Note: the PDK is modified. The flow below ran on IHP SG13G2 with a modified .lib file, in which the cells' delays, pin capacitances and power were randomly rescaled. The results are therefore not those of the original IHP SG13G2. The other PDK files (.lef, .gds, wire RC) are unchanged.

[config.mk]
export PLATFORM = ihp-sg13g2
export DESIGN_NAME = noise_gen_lfsr
export DESIGN_NICKNAME = d
export VERILOG_FILES = /design/src/rtl/noise_gen_lfsr.sv
export SDC_FILE = /design/constraint.sdc
export NUM_CORES = 1
export LEC_CHECK = 0
export BUFFER_PORTS_ARGS = -buffer_cell sg13g2_buf_2
export CAP_MARGIN = 20
export CELL_PAD_IN_SITES_DETAIL_PLACEMENT = 0
export CELL_PAD_IN_SITES_GLOBAL_PLACEMENT = 1
export CORE_MARGIN = 20
export CORE_UTILIZATION = 36
export DETAILED_ROUTE_END_ITERATION = 8
export LIB_FILES = /design/modified/sg13g2_stdcell_typ_1p20V_25C.lib
export PLACE_DENSITY = 0.67
export SYNTH_ARGS = -nofsm -noshare
export SYNTH_HDL_FRONTEND = slang
export SYNTH_SLANG_ARGS = --single-unit
[constraint.sdc]
create_clock -name clk100 -period 2.9 [get_ports clk100]
set_input_delay 0 -clock clk100 [delete_from_list [all_inputs] [get_ports clk100]]
set_output_delay 0 -clock clk100 [all_outputs]
set_load 0.05 [all_outputs]
[src/rtl/noise_gen_lfsr.sv]
// noise_gen_lfsr
// Self-addressing noise source. A Galois LFSR supplies the sine and log ROM
// addresses. The two signed ROM words are multiplied, scaled by a runtime
// left shift and clipped to OUT_W. The result goes out as a valid/ready
// stream with full backpressure. The sine and log ROMs are outside this block
// and have one registered cycle of latency, gated by rom_en.
//
// Ports
//   clk100      system clock
//   rst_n       asynchronous active-low reset
//   noise_en    1 = launch a new sample on each advance, 0 = launch bubbles
//   mode        00 product, 01 sine only, 10 raw LFSR, 11 zero
//   gain_sh     left shift applied before saturation
//   seed_load   synchronous LFSR reload and pipeline flush
//   seed        reload value (zero is replaced by 1)
//   rom_en      ROM clock enable, equal to the internal advance
//   sin_addr    registered sine ROM address
//   log_addr    registered log ROM address
//   sin_data    sine ROM data, one registered cycle after the address
//   log_data    log ROM data, same timing as sin_data
//   noise_out   signed output sample
//   noise_valid noise_out holds a sample
//   noise_ready consumer accepts the sample
//
// Pipeline: A (LFSR step and address) -> R (ROM read) -> P (product / mode)
// -> O (gain, saturate, output register). Every stage moves together on
// advance and holds otherwise, so nothing is dropped or duplicated.

module noise_gen_lfsr #(
  parameter int                SIN_AW = 11,
  parameter int                LOG_AW = 10,
  parameter int                DW     = 8,
  parameter int                OUT_W  = 16,
  parameter int                LFSR_W = 32,
  parameter logic [LFSR_W-1:0] TAPS   = 32'h80200003,
  parameter int                GSH_W  = 3
) (
  input  logic              clk100,
  input  logic              rst_n,
  input  logic              noise_en,
  input  logic [1:0]        mode,
  input  logic [GSH_W-1:0]  gain_sh,
  input  logic              seed_load,
  input  logic [LFSR_W-1:0] seed,
  output logic              rom_en,
  output logic [SIN_AW-1:0] sin_addr,
  output logic [LOG_AW-1:0] log_addr,
  input  logic [DW-1:0]     sin_data,
  input  logic [DW-1:0]     log_data,
  output logic [OUT_W-1:0]  noise_out,
  output logic              noise_valid,
  input  logic              noise_ready
);

  // Product width, widest shifted value, and the width used for the
  // saturation compare. The compare width never drops below OUT_W.
  localparam int PW = 2 * DW;
  localparam int SW = PW + (1 << GSH_W);
  localparam int XW = (SW > OUT_W) ? SW : OUT_W;

  localparam logic [LFSR_W-1:0] LFSR_ONE = {{(LFSR_W-1){1'b0}}, 1'b1};

  // Saturation limits: first in the compare width, then in the output width.
  localparam logic signed [XW-1:0] SAT_HI =
    {{(XW-OUT_W+1){1'b0}}, {(OUT_W-1){1'b1}}};
  localparam logic signed [XW-1:0] SAT_LO =
    {{(XW-OUT_W+1){1'b1}}, {(OUT_W-1){1'b0}}};
  localparam logic [OUT_W-1:0] OUT_HI = {1'b0, {(OUT_W-1){1'b1}}};
  localparam logic [OUT_W-1:0] OUT_LO = {1'b1, {(OUT_W-1){1'b0}}};

  typedef enum logic [1:0] {
    MODE_PRODUCT = 2'b00,
    MODE_SINE    = 2'b01,
    MODE_RAW     = 2'b10,
    MODE_ZERO    = 2'b11
  } mode_t;

  logic                     advance;
  logic [LFSR_W-1:0]        lfsr;
  logic [LFSR_W-1:0]        lfsr_next;
  logic [LFSR_W-1:0]        seed_safe;
  logic                     v_a;
  logic                     v_r;
  logic                     v_p;
  logic [PW-1:0]            lfsr_r;
  logic signed [PW-1:0]     sin_ext;
  logic signed [PW-1:0]     log_ext;
  logic signed [PW-1:0]     prod;
  logic signed [PW-1:0]     p_next;
  logic signed [PW-1:0]     p_reg;
  logic signed [XW-1:0]     s_ext;
  logic signed [XW-1:0]     s_shift;
  logic [OUT_W-1:0]         sat;

  // The output register frees up when it is empty or being consumed. The
  // whole pipeline, and the external ROM registers, move on that condition.
  assign advance = !noise_valid || noise_ready;
  assign rom_en  = advance;

  // One Galois step. The register can never reach zero because the reload
  // path replaces a zero seed with 1.
  assign lfsr_next = lfsr[0] ? ((lfsr >> 1) ^ TAPS) : (lfsr >> 1);
  assign seed_safe = (seed == '0) ? LFSR_ONE : seed;

  // Stage A: step the LFSR and present the new addresses to the ROMs. The
  // LFSR steps only when a real sample is launched, so bubbles do not use up
  // sequence values. A seed load leaves the addresses alone. Whatever the
  // ROMs read in the meantime belongs to flushed slots and is never used.
  always_ff @(posedge clk100 or negedge rst_n) begin
    if (!rst_n) begin
      lfsr     <= LFSR_ONE;
      sin_addr <= '0;
      log_addr <= '0;
      v_a      <= 1'b0;
    end else if (seed_load) begin
      lfsr <= seed_safe;
      v_a  <= 1'b0;
    end else if (advance) begin
      v_a <= noise_en;
      if (noise_en) begin
        lfsr     <= lfsr_next;
        sin_addr <= lfsr_next[SIN_AW-1:0];
        log_addr <= lfsr_next[LFSR_W-1 -: LOG_AW];
      end
    end
  end

  // Stage R: the external ROMs register the stage-A addresses. The low LFSR
  // bits travel alongside so the raw-LFSR mode reports the same state that
  // produced this slot's addresses. At this edge the live LFSR still holds
  // that state, even if it steps again on the same edge.
  always_ff @(posedge clk100 or negedge rst_n) begin
    if (!rst_n) begin
      v_r    <= 1'b0;
      lfsr_r <= '0;
    end else if (seed_load) begin
      v_r <= 1'b0;
    end else if (advance) begin
      v_r    <= v_a;
      lfsr_r <= lfsr[PW-1:0];
    end
  end

  // Select the pre-gain value for the current mode. Both ROM words are
  // sign-extended to the product width first. The low PW bits of a PW x PW
  // multiply are then the exact DW x DW signed product.
  always_comb begin
    sin_ext = {{DW{sin_data[DW-1]}}, sin_data};
    log_ext = {{DW{log_data[DW-1]}}, log_data};
    prod    = sin_ext * log_ext;
    p_next  = '0;
    case (mode_t'(mode))
      MODE_PRODUCT: p_next = prod;
      MODE_SINE:    p_next = sin_ext;
      MODE_RAW:     p_next = lfsr_r;
      MODE_ZERO:    p_next = '0;
      default:      p_next = '0;
    endcase
  end

  // Stage P: register the mode-selected value.
  always_ff @(posedge clk100 or negedge rst_n) begin
    if (!rst_n) begin
      v_p   <= 1'b0;
      p_reg <= '0;
    end else if (seed_load) begin
      v_p <= 1'b0;
    end else if (advance) begin
      v_p   <= v_r;
      p_reg <= p_next;
    end
  end

  // Apply the gain shift at a width large enough that no bits are lost,
  // then clip to the signed OUT_W range.
  always_comb begin
    s_ext   = {{(XW-PW){p_reg[PW-1]}}, p_reg};
    s_shift = s_ext <<< gain_sh;
    if (s_shift > SAT_HI) begin
      sat = OUT_HI;
    end else if (s_shift < SAT_LO) begin
      sat = OUT_LO;
    end else begin
      sat = s_shift[OUT_W-1:0];
    end
  end

  // Stage O: the output register. A bubble clears valid but keeps the last
  // sample value on the bus.
  always_ff @(posedge clk100 or negedge rst_n) begin
    if (!rst_n) begin
      noise_valid <= 1'b0;
      noise_out   <= '0;
    end else if (seed_load) begin
      noise_valid <= 1'b0;
    end else if (advance) begin
      noise_valid <= v_p;
      if (v_p) begin
        noise_out <= sat;
      end
    end
  end

endmodule

[ihp-sg13g2_excerpts/config.mk]
# Some lines of ihp-sg13g2/config.mk
# A value set with ?= is a default, which the design's own settings replace.
export DONT_USE_CELLS += \
sg13g2_lgcp_1 \
sg13g2_sighold \
sg13g2_slgcp_1 \
sg13g2_dfrbp_2
export IO_PLACER_V ?= Metal2
export IO_PLACER_H ?= Metal3
export MIN_ROUTING_LAYER    ?= Metal2
export MAX_ROUTING_LAYER    ?= Metal5
[ihp-sg13g2_excerpts/tech.lef]
# Some lines of ihp-sg13g2/lef/sg13g2_tech.lef
LAYER Metal1
  TYPE ROUTING ;
  DIRECTION HORIZONTAL ;
  PITCH 0.42 ;
  WIDTH 0.16 ;
END Metal1
LAYER Metal2
  TYPE ROUTING ;
  DIRECTION VERTICAL ;
  PITCH 0.48 ;
  WIDTH 0.20 ;
END Metal2
LAYER Metal3
  TYPE ROUTING ;
  DIRECTION HORIZONTAL ;
  PITCH 0.42 ;
  WIDTH 0.20 ;
END Metal3
LAYER Metal4
  TYPE ROUTING ;
  DIRECTION VERTICAL ;
  PITCH 0.48 ;
  WIDTH 0.20 ;
END Metal4
LAYER Metal5
  TYPE ROUTING ;
  DIRECTION HORIZONTAL ;
  PITCH 0.42 ;
  WIDTH 0.20 ;
END Metal5
# Some lines of ihp-sg13g2/lef/sg13g2_stdcell.lef
SITE CoreSite
  CLASS CORE ;
  SIZE 0.48 BY 3.78 ;
END CoreSite
[ihp-sg13g2_excerpts/setRC.tcl]
# Some lines of ihp-sg13g2/setRC.tcl
# Resistance in kohm and capacitance in pF, per um of wire. Final timing uses extracted values instead.
set_layer_rc -layer Metal2 -resistance 2.53519E-03 -capacitance 1.69121E-04
set_layer_rc -layer Metal3 -resistance 1.54329E-03 -capacitance 1.82832E-04
set_layer_rc -layer Metal4 -resistance 6.31424E-04 -capacitance 1.66454E-04
set_layer_rc -layer Metal5 -resistance 6.84051E-04 -capacitance 8.57431E-05
set_wire_rc -signal -resistance 2.07259E-03 -capacitance 1.73072E-04
set_wire_rc -clock -resistance 2.48603E-03 -capacitance 1.44812E-04
[ihp-sg13g2_excerpts/modified/cells.lib]
/* modified .lib (not the original values) */
/* Excerpt of the modified library that the flow read. It holds, for a selection of cell families,
   the type with the most total area after synthesis of run 1. It also covers part of the worst
   setup path after layout of run 1. Some of that path's arcs have their delay table, with only the
   index points near the path's slews and loads. Where several tables fit an arc's edges, the
   slowest sets its delay; tables that set no delay on this path are left out. Further tables are
   examples, with their first few index points only. Other cells, attributes and tables are omitted.
   */
/* /design/modified/sg13g2_stdcell_typ_1p20V_25C.lib (modified) */
library (sg13g2_stdcell_typ_1p20V_25C) {
  delay_model : table_lookup;
  capacitive_load_unit (1,pf);
  leakage_power_unit : "1pW";
  time_unit : "1ns";
  voltage_unit : "1V";
  nom_voltage : 1.2;
  power_lut_template (POWER_7x7ds1) {
    variable_1 : input_transition_time;
    variable_2 : total_output_net_capacitance;
  }
  lu_table_template (TIMING_DELAY_7x7ds1) {
    variable_1 : input_net_transition;
    variable_2 : total_output_net_capacitance;
  }
  power_lut_template (passive_POWER_7x1ds1) {
    variable_1 : input_transition_time;
  }
  cell (sg13g2_a21oi_1) {
    area : 9.072;
    cell_leakage_power : 152.254;
    pin (Y) {
      direction : "output";
      function : "!((A1*A2)+B1)";
      max_capacitance : 0.3;
    }
    pin (A1) {
      direction : "input";
      capacitance : 0.00437018;
    }
    pin (A2) {
      direction : "input";
      capacitance : 0.00442176;
    }
    pin (B1) {
      direction : "input";
      capacitance : 0.00417352;
    }
  }
  cell (sg13g2_a221oi_1) {
    area : 14.5152;
    pin (Y) {
      direction : "output";
      function : "!((A1*A2)+(B1*B2)+C1)";
      max_capacitance : 0.3;
      timing () {
        related_pin : "B2";
        timing_sense : negative_unate;
        timing_type : combinational;
        when : "(A1 * !A2 * B1 * !C1)";
        cell_rise (TIMING_DELAY_7x7ds1) {
          index_1 ("0.0186, 0.0966, 0.174");
          index_2 ("0.001, 0.0234");
          values ( \
            "0.119143, 0.340659", \
            "0.151256, 0.374725", \
            "0.174813, 0.404419" \
          );
        }
      }
    }
    pin (A1) {
      direction : "input";
      capacitance : 0.0043015;
    }
    pin (A2) {
      direction : "input";
      capacitance : 0.00435358;
    }
    pin (B1) {
      direction : "input";
      capacitance : 0.00424057;
    }
    pin (B2) {
      direction : "input";
      capacitance : 0.00437986;
    }
    pin (C1) {
      direction : "input";
      capacitance : 0.00414106;
    }
  }
  cell (sg13g2_and2_1) {
    area : 9.072;
    cell_leakage_power : 187.15;
    pin (X) {
      direction : "output";
      function : "(A*B)";
      max_capacitance : 0.3;
    }
    pin (A) {
      direction : "input";
      capacitance : 0.00355958;
    }
    pin (B) {
      direction : "input";
      capacitance : 0.00355057;
    }
  }
  cell (sg13g2_and4_1) {
    area : 14.5152;
    pin (X) {
      direction : "output";
      function : "(A*B*C*D)";
      max_capacitance : 0.3;
      timing () {
        related_pin : "D";
        timing_sense : positive_unate;
        timing_type : combinational;
        cell_fall (TIMING_DELAY_7x7ds1) {
          index_1 ("0.0186, 0.0966, 0.174");
          index_2 ("0.001, 0.0234, 0.039");
          values ( \
            "0.093636, 0.167735, 0.211911", \
            "0.143131, 0.217839, 0.262041", \
            "0.178088, 0.254596, 0.298743" \
          );
        }
      }
    }
    pin (A) {
      direction : "input";
      capacitance : 0.00331768;
    }
    pin (B) {
      direction : "input";
      capacitance : 0.00349411;
    }
    pin (C) {
      direction : "input";
      capacitance : 0.00348767;
    }
    pin (D) {
      direction : "input";
      capacitance : 0.00349881;
    }
  }
  cell (sg13g2_buf_1) {
    area : 7.2576;
    cell_leakage_power : 220.634;
    pin (X) {
      direction : "output";
      function : "A";
      max_capacitance : 0.3;
    }
    pin (A) {
      direction : "input";
      capacitance : 0.00303294;
    }
  }
  cell (sg13g2_buf_16) {
    area : 45.36;
    pin (X) {
      direction : "output";
      function : "A";
      max_capacitance : 4.8;
      timing () {
        related_pin : "A";
        timing_sense : positive_unate;
        timing_type : combinational;
        cell_rise (TIMING_DELAY_7x7ds1) {
          index_1 ("0.0186, 0.0966, 0.174");
          index_2 ("0.001, 0.3744, 0.624");
          values ( \
            "0.062686, 0.145535, 0.194883", \
            "0.104843, 0.189029, 0.238273", \
            "0.132189, 0.218633, 0.267659" \
          );
        }
      }
    }
    pin (A) {
      direction : "input";
      capacitance : 0.0228469;
    }
  }
  cell (sg13g2_dfrbpq_1) {
    area : 48.9888;
    cell_leakage_power : 730.038;
    pin (Q) {
      direction : "output";
      function : "IQ";
      max_capacitance : 0.3;
      timing () {
        related_pin : "CLK";
        timing_sense : non_unate;
        timing_type : rising_edge;
        cell_rise (TIMING_DELAY_7x7ds1) {
          index_1 ("0.0186, 0.0966, 0.174");
          index_2 ("0.001, 0.0234");
          values ( \
            "0.126613, 0.17946", \
            "0.157045, 0.210359", \
            "0.177837, 0.231053" \
          );
        }
      }
    }
    pin (CLK) {
      direction : "input";
      capacitance : 0.00398834;
      internal_power () {
        rise_power (passive_POWER_7x1ds1) {
          index_1 ("0.0186, 0.0966, 0.174");
          values ( \
            "0.0132562, 0.0127926, 0.0128243" \
          );
        }
      }
    }
    pin (D) {
      direction : "input";
      capacitance : 0.00204425;
    }
    pin (RESET_B) {
      direction : "input";
      capacitance : 0.00732479;
    }
    ff (IQ,IQN) {
      clear : "RESET_B'";
      clocked_on : "CLK";
      next_state : "D";
    }
  }
  cell (sg13g2_inv_1) {
    area : 5.4432;
    cell_leakage_power : 134.197;
    pin (Y) {
      direction : "output";
      function : "!(A)";
      max_capacitance : 0.3;
      timing () {
        related_pin : "A";
        timing_sense : negative_unate;
        timing_type : combinational;
        cell_rise (TIMING_DELAY_7x7ds1) {
          index_1 ("0.0186, 0.0966, 0.174");
          index_2 ("0.001, 0.0234, 0.039");
          values ( \
            "0.0240607, 0.0993294, 0.14992", \
            "0.0466051, 0.149033, 0.20164", \
            "0.0578674, 0.188405, 0.247147" \
          );
        }
      }
    }
    pin (A) {
      direction : "input";
      capacitance : 0.0030395;
    }
  }
  cell (sg13g2_mux2_1) {
    area : 18.144;
    cell_leakage_power : 367.045;
    pin (X) {
      direction : "output";
      function : "(!S*A0)+(S*A1)";
      max_capacitance : 0.3;
      timing () {
        related_pin : "S";
        timing_sense : negative_unate;
        timing_type : combinational;
        when : "(A0 * !A1)";
        cell_rise (TIMING_DELAY_7x7ds1) {
          index_1 ("0.0186, 0.0966");
          index_2 ("0.001, 0.0234");
          values ( \
            "0.0993833, 0.158931", \
            "0.128022, 0.18766" \
          );
        }
      }
      internal_power () {
        related_pin : "S";
        rise_power (POWER_7x7ds1) {
          index_1 ("0.0186, 0.0966");
          index_2 ("0.001, 0.0234, 0.039");
          values ( \
            "0.00953061, 0.00993024, 0.00995911", \
            "0.0094347, 0.00981407, 0.00987539" \
          );
        }
      }
    }
    pin (A0) {
      direction : "input";
      capacitance : 0.00319763;
    }
    pin (A1) {
      direction : "input";
      capacitance : 0.0033173;
    }
    pin (S) {
      direction : "input";
      capacitance : 0.00580786;
    }
  }
  cell (sg13g2_nand2_1) {
    area : 7.2576;
    cell_leakage_power : 196.614;
    pin (Y) {
      direction : "output";
      function : "!(A*B)";
      max_capacitance : 0.3;
    }
    pin (A) {
      direction : "input";
      capacitance : 0.00303023;
    }
    pin (B) {
      direction : "input";
      capacitance : 0.00312703;
    }
  }
  cell (sg13g2_nand4_1) {
    area : 10.8864;
    pin (Y) {
      direction : "output";
      function : "!(A*B*C*D)";
      max_capacitance : 0.3;
      timing () {
        related_pin : "C";
        timing_sense : negative_unate;
        timing_type : combinational;
        cell_fall (TIMING_DELAY_7x7ds1) {
          index_1 ("0.0186, 0.0966, 0.174");
          index_2 ("0.001, 0.0234");
          values ( \
            "0.0839411, 0.272541", \
            "0.11113, 0.304328", \
            "0.130129, 0.33196" \
          );
        }
      }
    }
    pin (A) {
      direction : "input";
      capacitance : 0.00301458;
    }
    pin (B) {
      direction : "input";
      capacitance : 0.00316086;
    }
    pin (C) {
      direction : "input";
      capacitance : 0.00318052;
    }
    pin (D) {
      direction : "input";
      capacitance : 0.00314931;
    }
  }
  cell (sg13g2_nor2_1) {
    area : 7.2576;
    cell_leakage_power : 199.846;
    pin (Y) {
      direction : "output";
      function : "!(A+B)";
      max_capacitance : 0.3;
    }
    pin (A) {
      direction : "input";
      capacitance : 0.00325353;
    }
    pin (B) {
      direction : "input";
      capacitance : 0.00312339;
    }
  }
  cell (sg13g2_nor4_2) {
    area : 21.7728;
    pin (Y) {
      direction : "output";
      function : "!(A+B+C+D)";
      max_capacitance : 0.6;
      timing () {
        related_pin : "D";
        timing_sense : negative_unate;
        timing_type : combinational;
        cell_fall (TIMING_DELAY_7x7ds1) {
          index_1 ("0.0186, 0.0966, 0.174");
          index_2 ("0.001, 0.0468, 0.078");
          values ( \
            "0.0221661, 0.0715748, 0.103989", \
            "0.0444441, 0.115572, 0.15059", \
            "0.0560545, 0.148559, 0.189501" \
          );
        }
      }
    }
    pin (A) {
      direction : "input";
      capacitance : 0.006162;
    }
    pin (B) {
      direction : "input";
      capacitance : 0.00611736;
    }
    pin (C) {
      direction : "input";
      capacitance : 0.0060691;
    }
    pin (D) {
      direction : "input";
      capacitance : 0.00592135;
    }
  }
  cell (sg13g2_o21ai_1) {
    area : 9.072;
    cell_leakage_power : 267.21;
    pin (Y) {
      direction : "output";
      function : "!((A1+A2)*B1)";
      max_capacitance : 0.3;
      timing () {
        related_pin : "A1";
        timing_sense : negative_unate;
        timing_type : combinational;
        cell_rise (TIMING_DELAY_7x7ds1) {
          index_1 ("0.0186, 0.0966");
          index_2 ("0.001, 0.0234");
          values ( \
            "0.0775361, 0.259407", \
            "0.110604, 0.296997" \
          );
        }
      }
      internal_power () {
        related_pin : "B1";
        rise_power (POWER_7x7ds1) {
          index_1 ("0.0186, 0.0966");
          index_2 ("0.001, 0.0234, 0.039");
          values ( \
            "0.0021922, 0.00285698, 0.00284711", \
            "0.00199367, 0.00255146, 0.0026019" \
          );
        }
      }
    }
    pin (A1) {
      direction : "input";
      capacitance : 0.00401214;
    }
    pin (A2) {
      direction : "input";
      capacitance : 0.00397531;
    }
    pin (B1) {
      direction : "input";
      capacitance : 0.00381946;
    }
  }
  cell (sg13g2_or2_1) {
    area : 9.072;
    cell_leakage_power : 149.363;
    pin (X) {
      direction : "output";
      function : "(A+B)";
      max_capacitance : 0.3;
    }
    pin (A) {
      direction : "input";
      capacitance : 0.00286375;
    }
    pin (B) {
      direction : "input";
      capacitance : 0.00266466;
    }
  }
  cell (sg13g2_or4_1) {
    area : 14.5152;
    pin (X) {
      direction : "output";
      function : "(A+B+C+D)";
      max_capacitance : 0.3;
      timing () {
        related_pin : "A";
        timing_sense : positive_unate;
        timing_type : combinational;
        cell_fall (TIMING_DELAY_7x7ds1) {
          index_1 ("0.0186, 0.0966, 0.174");
          index_2 ("0.001, 0.0234, 0.039");
          values ( \
            "0.184462, 0.270559, 0.311211", \
            "0.210385, 0.296461, 0.337826", \
            "0.229085, 0.315781, 0.356797" \
          );
        }
      }
    }
    pin (A) {
      direction : "input";
      capacitance : 0.00300191;
    }
    pin (B) {
      direction : "input";
      capacitance : 0.00289669;
    }
    pin (C) {
      direction : "input";
      capacitance : 0.00285869;
    }
    pin (D) {
      direction : "input";
      capacitance : 0.00276346;
    }
  }
  cell (sg13g2_xnor2_1) {
    area : 14.5152;
    cell_leakage_power : 272.674;
    pin (Y) {
      direction : "output";
      function : "!(A^B)";
      max_capacitance : 0.3;
    }
    pin (A) {
      direction : "input";
      capacitance : 0.00685858;
    }
    pin (B) {
      direction : "input";
      capacitance : 0.00620774;
    }
  }
  cell (sg13g2_xor2_1) {
    area : 14.5152;
    pin (X) {
      direction : "output";
      function : "(A^B)";
      max_capacitance : 0.3;
      timing () {
        related_pin : "B";
        timing_sense : positive_unate;
        timing_type : combinational;
        when : "!A";
        cell_fall (TIMING_DELAY_7x7ds1) {
          index_1 ("0.0966, 0.174");
          index_2 ("0.001, 0.0234");
          values ( \
            "0.0964731, 0.150099", \
            "0.114752, 0.169728" \
          );
        }
      }
    }
    pin (A) {
      direction : "input";
      capacitance : 0.00700923;
    }
    pin (B) {
      direction : "input";
      capacitance : 0.00626544;
    }
  }
}
Results with the modified .lib:
; Cells and area after synthesis of run 1, for the excerpt's cell types
[synth_cells_by_type]
columns = lib_cell, count, area_um2
row1 = dfrbpq_1, 105, 5143.8
row2 = mux2_1, 72, 1306.4
row3 = o21ai_1, 135, 1224.7
row4 = nand2_1, 164, 1190.2
row5 = xnor2_1, 75, 1088.6
row6 = a21oi_1, 106, 961.6
row7 = nor2_1, 90, 653.2
row8 = xor2_1, 36, 522.5
row9 = buf_1, 59, 428.2
row10 = and2_1, 45, 408.2
row11 = a221oi_1, 23, 333.8
row12 = nand4_1, 19, 206.8
row13 = inv_1, 34, 185.1
row14 = or2_1, 14, 127.0
row15 = and4_1, 5, 72.6
row16 = nor4_2, 1, 21.8
row17 = or4_1, 1, 14.5
row18 = other types (16), 191, 2128.9
row19 = total, 1175, 16018.2

; Worst setup path after layout of run 1, arc by arc
; With extracted wires. A load is pins plus wire; the timer also models wire resistance, so a delay can differ from the table's value at that load.
[layout_launch]
path_type = input port to flip-flop
port_arrival_ns = 0.0000
[layout_arcs]
columns = lib_cell, pins, edge_in_out, input_wire_delay_ns, in_slew_ns, fanout, load_cap_pF, arc_delay_ns
row1 = buf_16, A -> X, rise -> rise, 0.0006, 0.0012, 8, 0.0366, 0.0611
row2 = nand4_1, D -> Y, rise -> fall, 0.0006, 0.0245, 1, 0.0102, 0.1673
row3 = a21oi_1, A2 -> Y, fall -> rise, 0.0002, 0.1510, 2, 0.0143, 0.2001
row4 = a21o_1, A1 -> X, rise -> rise, 0.0003, 0.1648, 2, 0.0108, 0.1891
row5 = nand4_1, B -> Y, rise -> fall, 0.0001, 0.0654, 1, 0.0110, 0.1775
row6 = buf_2, A -> X, fall -> fall, 0.0002, 0.1821, 5, 0.0232, 0.1729
row7 = and4_1, D -> X, fall -> fall, 0.0003, 0.0578, 1, 0.0038, 0.1277
row8 = or4_1, A -> X, fall -> fall, 0.0000, 0.0361, 2, 0.0085, 0.2190
row9 = o21ai_1, A1 -> Y, fall -> rise, 0.0001, 0.0575, 2, 0.0099, 0.1674
row10 = buf_2, A -> X, rise -> rise, 0.0001, 0.1517, 4, 0.0179, 0.1538
row11 = nand4_1, B -> Y, rise -> fall, 0.0002, 0.0566, 1, 0.0054, 0.1267
row12 = a21oi_1, A1 -> Y, fall -> rise, 0.0000, 0.1180, 1, 0.0082, 0.1358
row13 = nor4_2, D -> Y, rise -> fall, 0.0001, 0.1059, 3, 0.0139, 0.0666
row14 = a221oi_1, A2 -> Y, fall -> rise, 0.0001, 0.0577, 2, 0.0096, 0.2344
row15 = buf_1, A -> X, rise -> rise, 0.0001, 0.2031, 1, 0.0096, 0.1513
row16 = a21oi_2, A1 -> Y, rise -> fall, 0.0001, 0.0588, 2, 0.0116, 0.0827
row17 = mux2_1, S -> X, fall -> rise, 0.0001, 0.0633, 1, 0.0040, 0.1238
row18 = nand4_1, C -> Y, rise -> fall, 0.0000, 0.0318, 1, 0.0067, 0.1370
row19 = xor2_1, B -> X, fall -> fall, 0.0000, 0.1231, 1, 0.0056, 0.1138
row20 = a221oi_1, B2 -> Y, fall -> rise, 0.0001, 0.0588, 1, 0.0048, 0.1736
row21 = a21oi_1, B1 -> Y, rise -> fall, 0.0000, 0.1488, 1, 0.0028, 0.0660
[layout_capture]
t_arrival_ns = 3.0508
required_time_ns = 3.1852
path_slack_ns = 0.1344

Results with the modified .lib:
==> results of run 1 <==
metrics by stage:
step / TNS, ns / worst slack (ns) / total power, W
global placement: -0.683 / -0.184 / 0.00492
finish: 0 / 0.134 / 0.00632
global route: -0.229 / -0.115 / 0.00665
floorplan: -0.0367 / -0.0367 / 0.00435
detailed placement: -0.867 / -0.268 / 0.00494
CTS: 0 / 0.134 / 0.00633
area by class of cell:
type | count | area (sq um)
Fill cell | 2744 | 23900
Timing Repair Buffer | 416 | 3920
Clock buffer | 24 | 813
Multi-Input combinational cell | 947 | 9840
Sequential cell | 105 | 5140
Inverter | 34 | 187
routing by layer:
metal	GRT usage (%)	share of wire [%]	routed length [microns]
Metal5	0	0	0
Metal3	12.2	44	16100
Metal2	18.9	54	19600
Metal4	0.0975	1.6	592
critical path: cells and delay by family:
family	cells	cell delay, ns
AOI/OAI and AO/OA	8	1.25
buffers and inverters	4	0.53
and+or+nand+nor	7	1.04
xor gates and xnor gates	1	0.11
muxes	1	0.12
Yosys cell counts:
master and count:
sg13g2_nand2_1 164, sg13g2_o21ai_1 135, sg13g2_a21oi_1 106, sg13g2_dfrbpq_1 105, sg13g2_nor2_1 90, sg13g2_xnor2_1 75, sg13g2_mux2_1 72, sg13g2_buf_1 59
sg13g2_and2_1 45, sg13g2_xor2_1 36, sg13g2_inv_1 34, sg13g2_a22oi_1 31, sg13g2_a221oi_1 23, sg13g2_nor2b_1 22, sg13g2_nand2b_1 21, sg13g2_nor3_1 21
sg13g2_nand4_1 19, sg13g2_a21o_1 15, sg13g2_nand3_1 15, sg13g2_nor4_1 15, sg13g2_or2_1 14, sg13g2_buf_4 12, sg13g2_buf_2 10, sg13g2_nand3b_1 10
sg13g2_buf_8 8, sg13g2_and4_1 5, sg13g2_or3_1 4, sg13g2_and3_1 3, sg13g2_nand2_2 2, sg13g2_a21oi_2 1, sg13g2_and4_2 1, sg13g2_nor4_2 1
sg13g2_or4_1 1
kinds of logic after synthesis:
group	after synthesis	share of synthesized area [%]
compound gates	311	19.1
xor+xnor	111	10.1
mux	72	8.16
simple gates	453	23.9
buf+inv	123	6.66
flops	105	32.1
how the worst min path moves through the flow:
stage,start,endpoint,slack [ns],cells past startpoint
3_5_place_dp,seed_load,noise_valid,0.19,2
2_1_floorplan,rst_n,lfsr[0],0.08,0
4_1_cts,gain_sh[1],noise_out[0],0.002,4
3_3_place_gp,seed_load,v_r,0.18,2
6_report,gain_sh[1],noise_out[0],0.02,4
5_1_grt,gain_sh[1],noise_out[0],0.02,4
timing repair:
| action | CTS | global route |
|---|---|---|
| hold buffers | 38 | 0 |
| endpoints found under the hold margin | 45 | 0 |
| setup endpoints to repair | 0 | 5 |
| resized for setup | 0 | 29 |
| setup buffers | 0 | 10 |
power groups by stage:
stage | registers, W | logic (W) | clock network, W
6_report | 0.00284 | 0.00213 | 0.00135
5_1_grt | 0.00286 | 0.00236 | 0.00142
4_1_cts | 0.00284 | 0.00211 | 0.00137
3_5_place_dp | 0.00287 | 0.00207 | 0
3_3_place_gp | 0.00286 | 0.00205 | 0
2_1_floorplan | 0.00303 | 0.00133 | 0
==> reports/results.md, run 1 <==
| Stage | Metric | This run |
|---|---|---|
| outcome | Outcome | finished with violations |
| outcome | Violated checks | fanout limit |
| setup path | Delay of the slowest cell on the worst path | 0.23 ns |
| hold path | Path type of the worst min-delay path | input port to flip-flop |
| setup path | Slack of the worst reg-to-reg path | 1.19 ns |
| grt | GRT overflow | 0 |
| synthesis | Cells taking the most area after synthesis | sg13g2_dfrbpq_1 (32%), sg13g2_mux2_1 (8.2%), sg13g2_o21ai_1 (7.6%), sg13g2_nand2_1 (7.4%), sg13g2_xnor2_1 (6.8%) |
| setup path | Series of cell instances along the critical path | buf_16, nand4_1, a21oi_1, a21o_1, nand4_1, buf_2, and4_1, or4_1, o21ai_1, buf_2, nand4_1, a21oi_1, nor4_2, a221oi_1, buf_1, a21oi_2, mux2_1, nand4_1, xor2_1, a221oi_1, a21oi_1 |
| sta | Pins Over Slew Limit | 0 |
| final layout | Final cell utilization of the core | 45.4% |
| synthesis | Total nets after synthesis | 1233 |
| final layout | Fin cells | 1526 |
| grt | Largest net degree at the start of global routing | 17 |
| drt | Final antenna-violating net count | 0 |
| power | Switching power summed over all nets | 0.00192 W |
| floorplan | Placeable core area | 43800 sq um |
| cts | Buffer levels on the longest clock path | 2 |
| final layout | Number of inserted diodes | 0 |
| setup path | CP Class | input port to flip-flop |
| placement | Post-detail-place hpwl | 29300 microns |
| synthesis | Mapped cell area | 16000 sq um |
| grt | Via count of the first global-routing pass | 9093 |
| grt | Wire length of the first global-routing pass | 57900 microns |
| sta | Max-fanout violation count | 1 |
| power | Net switching fraction of the power | 30.4% |
| floorplan | Cell row count | 55 |
| setup path | Slowest CP cell | sg13g2_a221oi_1 |
| cts | Clock Root Buffer | sg13g2_buf_8 |
| synthesis | Cell taking the most area after synthesis | sg13g2_dfrbpq_1 |
| sta | Final cycle utilization of the critical path | 95.4% |
| setup path | Sort of element at the end of the critical path | flip-flop |
| final layout | Max FFs per register | 32 |
| drt | Average detailed-routed wire length per instance | 23.8 microns |
| sta | Slew headroom | 86.6% |
| setup path | Source of the worst register-to-register timing path | noise_valid |
| power | Peak supply drop | 8.85 mV |
| cts | CTS sink cnt | 105 |
| setup path | Startpoint kind of the worst setup timing path | input port |
| cts | Clock tree from TritonCTS | done |
| synthesis | Sequential fraction of the synthesis area | 32.1% |
| final layout | Top reg by flops | lfsr |
| synthesis | Synth top area share | 32.1% |
| setup path | CP endpoint | p_reg[12] |
| cts | Clock buffer count from CTS | 17 |
| floorplan | Tapcell count | 0 |
| sta | WHS | 0.0166 ns |
| setup path | Crit path DAT | 3.05 ns |
| sta | Final number of setup-violating endpoints | 0 |
| sta | Clock tree skew after final layout | 0.00728 ns |
| run | Count of max-cap constraint violations | 0 |
| setup path | Critical R2R Capture | lfsr[2] |
| drt | First drt pass iteration count | 5 |
| placement | Placed Cells incl. Taps | 1454 |
| final layout | Area growth syn-to-layout | 24.2% |
| power | Clock group share of total power | 21.4% |
| drt | Vias post-DR | 8926 |
| setup path | Register-to-Register Path Depth | 7 |
| setup path | CP startpoint | sin_data[2] |
| setup path | Required time at the worst-slack endpoint | 3.19 ns |
| floorplan | Die Wd | 251 microns |
| power | Pwr dens | 318 nW/um^2 |
| cts | Deepest level of the CTS H-tree | 4 |
| sta | Worst Tran Pin Value | 0.336 ns |
| sta | Final Hold Violating Endpoints | 0 |
| sta | Unrepaired setup endpoints after global routing | true |
| grt | Total routing usage reported by global routing | 7.63% |
| grt | Antenna violations before repair | 0 |
| placement | Weighted congestion at the end of routability-driven global placement | 0.521 |
| drt | Vias per Instance | 5.85 |
| floorplan | Number of top-level design ports | 97 |
| sta | Post-route minimum period | 2.77 ns |
| placement | Count of buffers inserted at the top-level ports | 96 |
| synthesis | Post-synthesis average cell area | 13.6 sq um |
| drt | Initial DRC Count | 392 |
| cts | Latest clock arrival within the worst-skew pair | 0.39 ns |
| synthesis | Yosys synthesis warning count | 1 |
| floorplan | Starting density of the core | 36.6% |
| final layout | Non-Filler Cell Area, Final | 19900 sq um |
| setup path | Worst path most repeated cell | sg13g2_nand4_1 |
| drt | DRC Markers | 0 |
| setup path | Max FO, Critical Path | 8 |
| power | Sequential power share | 44.9% |
| final layout | Fraction of final layout cells sized beyond drive strength 1 | 11.4% |
| final layout | NumNets Final | 1579 |
| floorplan | Die ar. | 63000 sq um |
| synthesis | Post-synthesis cell count | 1175 |
| placement | Cell area after placement | 18200 sq um |
| final layout | Most frequent cells in the layout | sg13g2_buf_1 (241), sg13g2_nand2_1 (161), sg13g2_o21ai_1 (135), sg13g2_buf_2 (118), sg13g2_dfrbpq_1 (105) |
| power | Leak pwr | 2490 nW |
| sta | Highest attainable clock frequency | 362 MHz |
| power | Power Internal | 0.00440 W |
| drt | Routed wire length | 36200 microns |
| synthesis | Number of synthesized register bits | 105 |
| power | Part of the power in combinational logic | 33.7% |
| synthesis | Number of library cell types mapped by synthesis | 33 |
| final layout | Leading cell type in the layout, fill and taps excluded | sg13g2_buf_1 |
| cts | CTS clk-pin slew, worst paths | 0.04 ns |
| floorplan | Die extent in y | 251 microns |
Power figures use the tool's default switching activity.
==> run 2, diff against run 1 <==
--- a/config.mk
+++ b/config.mk
@@ -5,6 +5,7 @@
 export SDC_FILE = /design/constraint.sdc
 export NUM_CORES = 1
 export LEC_CHECK = 0
+export ABC_AREA = 1
 export BUFFER_PORTS_ARGS = -buffer_cell sg13g2_buf_2
 export CAP_MARGIN = 20
 export CELL_PAD_IN_SITES_DETAIL_PLACEMENT = 0
@@ -13,7 +14,7 @@
 export CORE_UTILIZATION = 36
 export DETAILED_ROUTE_END_ITERATION = 8
 export LIB_FILES = /design/modified/sg13g2_stdcell_typ_1p20V_25C.lib
-export PLACE_DENSITY = 0.67
+export PLACE_DENSITY = 0.68
 export SYNTH_ARGS = -nofsm -noshare
 export SYNTH_HDL_FRONTEND = slang
 export SYNTH_SLANG_ARGS = --single-unit
Results with the modified .lib:
==> reports/results.md, run 2 <==
| Stage | Metric | This run |
|---|---|---|
| cts | Clock buffer count from CTS | 17 |
| final layout | Most frequent cells in the layout | sg13g2_nor2_1 (182), sg13g2_inv_1 (113), sg13g2_dfrbpq_1 (105), sg13g2_buf_2 (104), sg13g2_nand2_1 (102) |
| drt | Vias per Instance | 5.60 |
| floorplan | Number of top-level design ports | 97 |
| synthesis | Post-synthesis average cell area | 13.2 sq um |
| synthesis | Sequential fraction of the synthesis area | 37.8% |
| drt | Sum of Metal3 wire segment lengths after detailed routing | 13800 microns |
| sta | Post-route minimum period | 2.09 ns |
| drt | First drt pass iteration count | 4 |
| outcome | Violated checks | fanout limit |
| placement | Place WS | 0.441 ns |
| sta | Slew headroom | 83.5% |
| floorplan | Die ar. | 54900 sq um |
| final layout | Leading cell type in the layout, fill and taps excluded | sg13g2_nor2_1 |
| setup path | Startpoint kind of the worst setup timing path | input port |
| sta | Smallest setup slack after layout | 0.810 ns |
| setup path | CP Class | input port to flip-flop |
| sta | Highest attainable clock frequency | 478 MHz |
| power | Net switching fraction of the power | 29.8% |
| sta | Final Hold Violating Endpoints | 0 |
| setup path | Sort of element at the end of the critical path | flip-flop |
| setup path | Crit path DAT | 2.38 ns |
| run | Count of max-cap constraint violations | 0 |
| power | Peak supply drop | 6.69 mV |
| final layout | Area growth syn-to-layout | 17.9% |
| synthesis | Number of synthesized register bits | 105 |
| sta | Clock tree skew after final layout | 0.0151 ns |
| floorplan | Starting density of the core | 37.1% |
| cts | Clock Root Buffer | sg13g2_buf_8 |
| floorplan | Cell row count | 50 |
| hold path | Path type of the worst min-delay path | input port to flip-flop |
| floorplan | Placeable core area | 36700 sq um |
| synthesis | Synth top area share | 37.8% |
| synthesis | Post-synthesis cell count | 1027 |
| sta | Unrepaired setup endpoints after global routing | false |
| cts | Deepest level of the CTS H-tree | 4 |
| placement | Weighted congestion at the end of routability-driven global placement | 0.528 |
| synthesis | Total nets after synthesis | 1085 |
| placement | Post-detail-place hpwl | 23400 microns |
| placement | Placed Cells incl. Taps | 1146 |
| drt | DR WL Metal4 | 186 microns |
| grt | GRT overflow | 0 |
| grt | Largest net degree at the start of global routing | 17 |
| final layout | Fraction of final layout cells sized beyond drive strength 1 | 12.4% |
| grt | Wire length of the first global-routing pass | 45400 microns |
| setup path | Max FO, Critical Path | 6 |
| drt | Final antenna-violating net count | 0 |
| sta | Worst Tran Pin Value | 0.413 ns |
| sta | Max-fanout violation count | 1 |
| floorplan | Die Wd | 234 microns |
| drt | Vias post-DR | 6790 |
| synthesis | Most frequently used cell type in the post-synthesis netlist | sg13g2_nor2_1 |
| final layout | Max FFs per register | 32 |
| synthesis | Number of library cell types mapped by synthesis | 33 |
| floorplan | Die extent in y | 234 microns |
| setup path | Required time at the worst-slack endpoint | 3.19 ns |
| cts | Buffer levels on the longest clock path | 2 |
| power | Power after layout | 0.00607 W |
| outcome | Outcome | finished with violations |
| drt | Wl on Metal2 | 14700 microns |
| floorplan | Tapcell count | 0 |
| grt | Total routing usage reported by global routing | 7.09% |
| final layout | Number of inserted diodes | 0 |
| power | Pwr dens | 378 nW/um^2 |
| synthesis | Mapped cell area | 13600 sq um |
| power | Clock group share of total power | 22.4% |
| sta | Final number of setup-violating endpoints | 0 |
| drt | DRC Markers | 0 |
| drt | Initial DRC Count | 273 |
| cts | Clock tree from TritonCTS | done |
| power | Power Internal | 0.00426 W |
| synthesis | Cell taking the most area after synthesis | sg13g2_dfrbpq_1 |
| sta | Final-layout setup total negative slack | 0 ns |
| drt | Routed wire length | 28600 microns |
| sta | Final cycle utilization of the critical path | 72.1% |
| cts | Post-CTS resize count | 0 |
| power | Part of the power in combinational logic | 31.6% |
| grt | Via count of the first global-routing pass | 7117 |
| power | Sequential power share | 46.0% |
| final layout | Top reg by flops | lfsr |
| synthesis | Leading cell types by count after synthesis | sg13g2_nor2_1 (182), sg13g2_inv_1 (113), sg13g2_dfrbpq_1 (105) |
| power | Leak pwr | 2120 nW |
| drt | Average detailed-routed wire length per instance | 23.6 microns |
| final layout | NumNets Final | 1266 |
| sta | Pins Over Slew Limit | 0 |
| grt | Antenna violations before repair | 0 |
| synthesis | Primary FF master, synth | sg13g2_dfrbpq_1 |
| power | Switching power summed over all nets | 0.00181 W |
| cts | CTS sink cnt | 105 |
| cts | Latest clock arrival within the worst-skew pair | 0.40 ns |
| synthesis | Cells taking the most area after synthesis | sg13g2_dfrbpq_1 (38%), sg13g2_nor2_1 (9.7%), sg13g2_xnor2_1 (8.6%), sg13g2_a21oi_1 (6.3%), sg13g2_nand2_1 (5.4%) |
| cts | CTS clk-pin slew, worst paths | 0.04 ns |
| placement | Count of buffers inserted at the top-level ports | 96 |
| synthesis | Yosys synthesis warning count | 1 |
| final layout | Fin cells | 1213 |
-- run 2: power groups by stage --
stage               Sequential (W)  Combinational, W  Clock, W
global route               0.00281           0.00211   0.00144
global placement           0.00282           0.00188         0
floorplan                  0.00299           0.00130         0
CTS                        0.00279           0.00193   0.00138
detailed placement         0.00282           0.00188         0
finish                     0.00279           0.00192   0.00136
-- run 2: critical path, stage by stage --
cell and delay, ns:
sg13g2_buf_2 0.11, sg13g2_buf_1 0.18, sg13g2_nand2_1 0.12, sg13g2_inv_1 0.12, sg13g2_nand2_1 0.12, sg13g2_xnor2_1 0.11
sg13g2_nand2_1 0.07, sg13g2_inv_1 0.07, sg13g2_a21oi_1 0.07, sg13g2_inv_1 0.06, sg13g2_nand2_1 0.07, sg13g2_inv_1 0.05
sg13g2_nand2_1 0.07, sg13g2_nand2_1 0.06, sg13g2_nor2b_2 0.14, sg13g2_a21oi_1 0.12, sg13g2_nor2_1 0.11, sg13g2_nor2b_2 0.05
sg13g2_nor2b_2 0.07, sg13g2_nor3_2 0.05, sg13g2_nor3_2 0.11, sg13g2_nor2b_2 0.06, sg13g2_nor3_2 0.10, sg13g2_nor2_1 0.06
sg13g2_xnor2_1 0.08, sg13g2_nand2_1 0.08, sg13g2_a21oi_1 0.08
-- run 2: per-stage QoR --
step | hold WS [ns] | util, % | instance area [sq um]
global route | 0.0465 | 43.7 | 16000
finish | 0.00227 | 43.7 | 16000
detailed placement | 0.198 | 39.6 | 14500
floorplan | 0.0786 | - | 13600
global placement | 0.198 | 39.6 | 14500
CTS | 0.00141 | 43.7 | 16000
-- run 2: timing repair --
action,CTS,global route
hold buffers,43,0
setup buffers,0,0
hold endpoints to repair,44,0
-- run 2: logic make-up after synthesis --
kind of cell / count (synthesis) / synth area share [%]
AOI/OAI and AO/OA: 200 / 14.4
buffers and inverters: 163 / 8.15
muxes: 6 / 0.801
and+or+nand+nor: 431 / 25.8
xor gates and xnor gates: 122 / 13.0
DFF: 105 / 37.8
-- run 2: area by class of cell --
type                       count  area, sq um
multi-input combinational    759         7340
sequential                   105         5140
fill                        2311        20600
clock buffer                  24          813
inverter                     121          680
timing repair buffer         204         2050
-- run 2: layer usage --
| metal | GRT usage [%] | up-vias | part of all wire (%) |
|---|---|---|---|
| Metal2 | 16.4 | 3014 | 51 |
| Metal4 | 0.0719 | 0 | 0.65 |
| Metal3 | 12.3 | 44 | 48 |
| Metal1 | - | 3732 | - |
| Metal5 | 0 | - | 0 |
-- run 2: path summary, 6_finish.rpt --
kind | slack [ns] | endpoint | startpoint | cells after the start
setup reg to reg | 1.06 | noise_out[12] | p_reg[14] | 13
setup / recovery | 0.81 | p_reg[13] | sin_data[1] | 27
hold / removal | 0.002 | lfsr[20] | noise_en | 4
hold reg to reg | 0.27 | v_p | v_p | 2
max in group asynchronous | 1.79 | p_reg[5] | rst_n | 5
min in group asynchronous | 0.23 | lfsr[25] | rst_n | 2
==> run 3, diff against run 2 <==
==> constraint.sdc (replaced) <==
create_clock -name clk100 -period 1.9 [get_ports clk100]
set_input_delay 0 -clock clk100 [delete_from_list [all_inputs] [get_ports clk100]]
set_output_delay 0 -clock clk100 [all_outputs]
set_load 0.05 [all_outputs]
Results with the modified .lib:
==> reports/results.md, run 3 (synthesis gave the netlist of run 2 again) <==
| Stage | Metric | This run |
|---|---|---|
| outcome | Outcome | finished with violations |
| outcome | Violated checks | fanout limit |
| sta | Final Hold Violating Endpoints | 0 |
| grt | Total routing usage reported by global routing | 7.31% |
| floorplan | Cell row count | 50 |
| cts | Latest clock arrival within the worst-skew pair | 0.39 ns |
| floorplan | Die Wd | 234 microns |
| cts | CTS clk-pin slew, worst paths | 0.04 ns |
| placement | Count of buffers inserted at the top-level ports | 96 |
| sta | Worst Tran Pin Value | 0.342 ns |
| floorplan | Tapcell count | 0 |
| power | Peak supply drop | 24.1 mV |
| setup path | Sort of element at the end of the critical path | flip-flop |
| cts | Clock buffer count from CTS | 17 |
| setup path | Source of the worst register-to-register timing path | noise_valid |
| drt | DR WL Metal4 | 104 microns |
| setup path | Cell family with most CP delay | XOR/XNOR gates |
| final layout | Number of inserted diodes | 0 |
| final layout | Most frequent cells in the layout | sg13g2_buf_1 (231), sg13g2_nor2_1 (171), sg13g2_inv_1 (108), sg13g2_dfrbpq_1 (105), sg13g2_buf_2 (102) |
| sta | Post-route minimum period | 1.86 ns |
| drt | Routed wire length | 29600 microns |
| sta | Final number of setup-violating endpoints | 0 |
| grt | Antenna violations before repair | 0 |
| floorplan | Die extent in y | 234 microns |
| setup path | Stages on the worst setup path | 22 |
| setup path | CP endpoint | p_reg[15] |
| floorplan | Die ar. | 54900 sq um |
| cts | CTS sink cnt | 105 |
| sta | Slew headroom | 86.3% |
| final layout | Fillcell total | 2228 |
| setup path | Buffers and inverters on the worst path | 3 |
| final layout | Non-Filler Cell Area, Final | 17900 sq um |
| setup path | Slowest CP cell | sg13g2_xor2_1 |
| drt | Average detailed-routed wire length per instance | 21.2 microns |
| floorplan | Starting density of the core | 37.1% |
| drt | Final antenna-violating net count | 0 |
| final layout | Final cell utilization of the core | 48.8% |
| run | Count of max-cap constraint violations | 0 |
| drt | Sum of Metal3 wire segment lengths after detailed routing | 13800 microns |
| setup path | Required time at the worst-slack endpoint | 2.20 ns |
| drt | Initial DRC Count | 285 |
| grt | Via count of the first global-routing pass | 7686 |
| final layout | NumNets Final | 1451 |
| sta | Max-fanout violation count | 1 |
| power | Leak pwr | 2010 nW |
| setup path | Critical R2R Capture | lfsr[22] |
| setup path | Worst path most repeated cell | sg13g2_nor3_2 |
| setup path | CP startpoint | sin_data[4] |
| setup path | Crit path DAT | 2.16 ns |
| grt | Wire length of the first global-routing pass | 47500 microns |
| grt | GRT overflow | 0 |
| setup path | Delay of the slowest cell on the worst path | 0.17 ns |
| setup path | CP Class | input port to flip-flop |
| final layout | Top reg by flops | lfsr |
| placement | Cell area after placement | 15700 sq um |
| sta | Pins Over Slew Limit | 0 |
| cts | Deepest level of the CTS H-tree | 4 |
| cts | Clock tree from TritonCTS | done |
| sta | Highest attainable clock frequency | 537 MHz |
| drt | DRC Markers | 0 |
| sta | Unrepaired setup endpoints after global routing | true |
| setup path | Series of cell instances along the critical path | buf_8, inv_2, buf_2, nor2_2, xnor2_1, xnor2_1, xor2_1, xor2_1, xor2_1, xor2_1, xnor2_1, xnor2_1, nor2b_2, nor3_2, nor3_2, nor2b_2, nor3_2, nor2b_2, nor3_2, nor2b_1, nor3_2, nor2_1 |
| placement | Post-detail-place hpwl | 24000 microns |
| final layout | Max FFs per register | 32 |
| final layout | Fraction of final layout cells sized beyond drive strength 1 | 15.1% |
| final layout | Leading cell type in the layout, fill and taps excluded | sg13g2_buf_1 |
| power | Pwr dens | 538 nW/um^2 |
| floorplan | Number of top-level design ports | 97 |
| drt | Vias post-DR | 7268 |
| sta | Final cycle utilization of the critical path | 98.1% |
| floorplan | Placeable core area | 36700 sq um |
| hold path | Path type of the worst min-delay path | input port to flip-flop |
| sta | Clock tree skew after final layout | 0.00624 ns |
| placement | Weighted congestion at the end of routability-driven global placement | 0.527 |
| grt | Largest net degree at the start of global routing | 17 |
| drt | Wl on Metal2 | 15700 microns |
| drt | First drt pass iteration count | 4 |
| setup path | Max FO, Critical Path | 4 |
| setup path | Register-to-Register Path Depth | 7 |
| drt | Vias per Instance | 5.20 |
| final layout | Area growth syn-to-layout | 31.6% |
| setup path | Slack of the worst reg-to-reg path | 0.20 ns |
| cts | Buffer levels on the longest clock path | 2 |
| cts | Clock Root Buffer | sg13g2_buf_8 |
| setup path | Startpoint kind of the worst setup timing path | input port |
-- run 3: cell type report --
type	count	area [sq um]	area share, %
repair buffers	389	3730	20.9
inverters	121	711	3.98
clock buffers	24	813	4.54
multi-input cells	759	7490	41.9
flip-flops and latches	105	5140	28.8
-- run 3: metrics by stage --
stage	power (W)	worst slack (ns)	instances	setup TNS, ns	hold slack, ns
after detailed placement	0.00736	-0.472	1294	-3.64	0.202
after floorplan	0.00656	-0.118	1027	-0.384	0.0786
after CTS	0.00957	0.00348	1386	0	0.0629
after global placement	0.00734	-0.418	1294	-3.22	0.198
after global routing	0.0101	-0.110	1398	-0.490	0.0508
final	0.00963	0.0362	1398	0	0.0437
-- run 3: per-layer routing --
layer	up-vias	GRT usage, %	part of all wire [%]
Metal2	3116	17.3	53
Metal5	-	0	0
Metal3	34	12.5	47
Metal4	0	0	0.35
Metal1	4118	-	-
-- run 3: worst min path at each step --
| stage | start | depth (start not counted) | endpoint |
|---|---|---|---|
| detailed placement | seed[26] | 3 | lfsr[26] |
| finish | sin_data[2] | 6 | p_reg[2] |
| global route | sin_data[1] | 6 | p_reg[1] |
| global placement | seed[26] | 3 | lfsr[26] |
| CTS | rst_n | 2 | lfsr[26] |
| floorplan | rst_n | 0 | lfsr[0] |
-- run 3: power breakdown --
group / switching (W) / internal, W
Sequential: 0.000148 / 0.00411
Clock: 0.000833 / 0.00124
Combinational: 0.00192 / 0.00137
Total: 0.00290 / 0.00673
-- run 3: what timing repair did --
item                       4_1_cts  5_1_grt
hold buffers                    42        0
setup buffers                   26       17
hold endpoints to repair        40        0
resized for setup                7       74
pin swaps                       14       44
setup endpoints to repair        5       16
-- run 3: worst register-to-register path, stage delays in order, from the launching register on --
cell and delay [ns]:
sg13g2_dfrbpq_1 0.15, sg13g2_nor2b_1 0.07, sg13g2_nor2_1 0.21, sg13g2_nand2_1 0.30
sg13g2_buf_1 0.23, sg13g2_nor2_1 0.14, sg13g2_nor3_1 0.07, sg13g2_dlygate4sd3_1 0.43
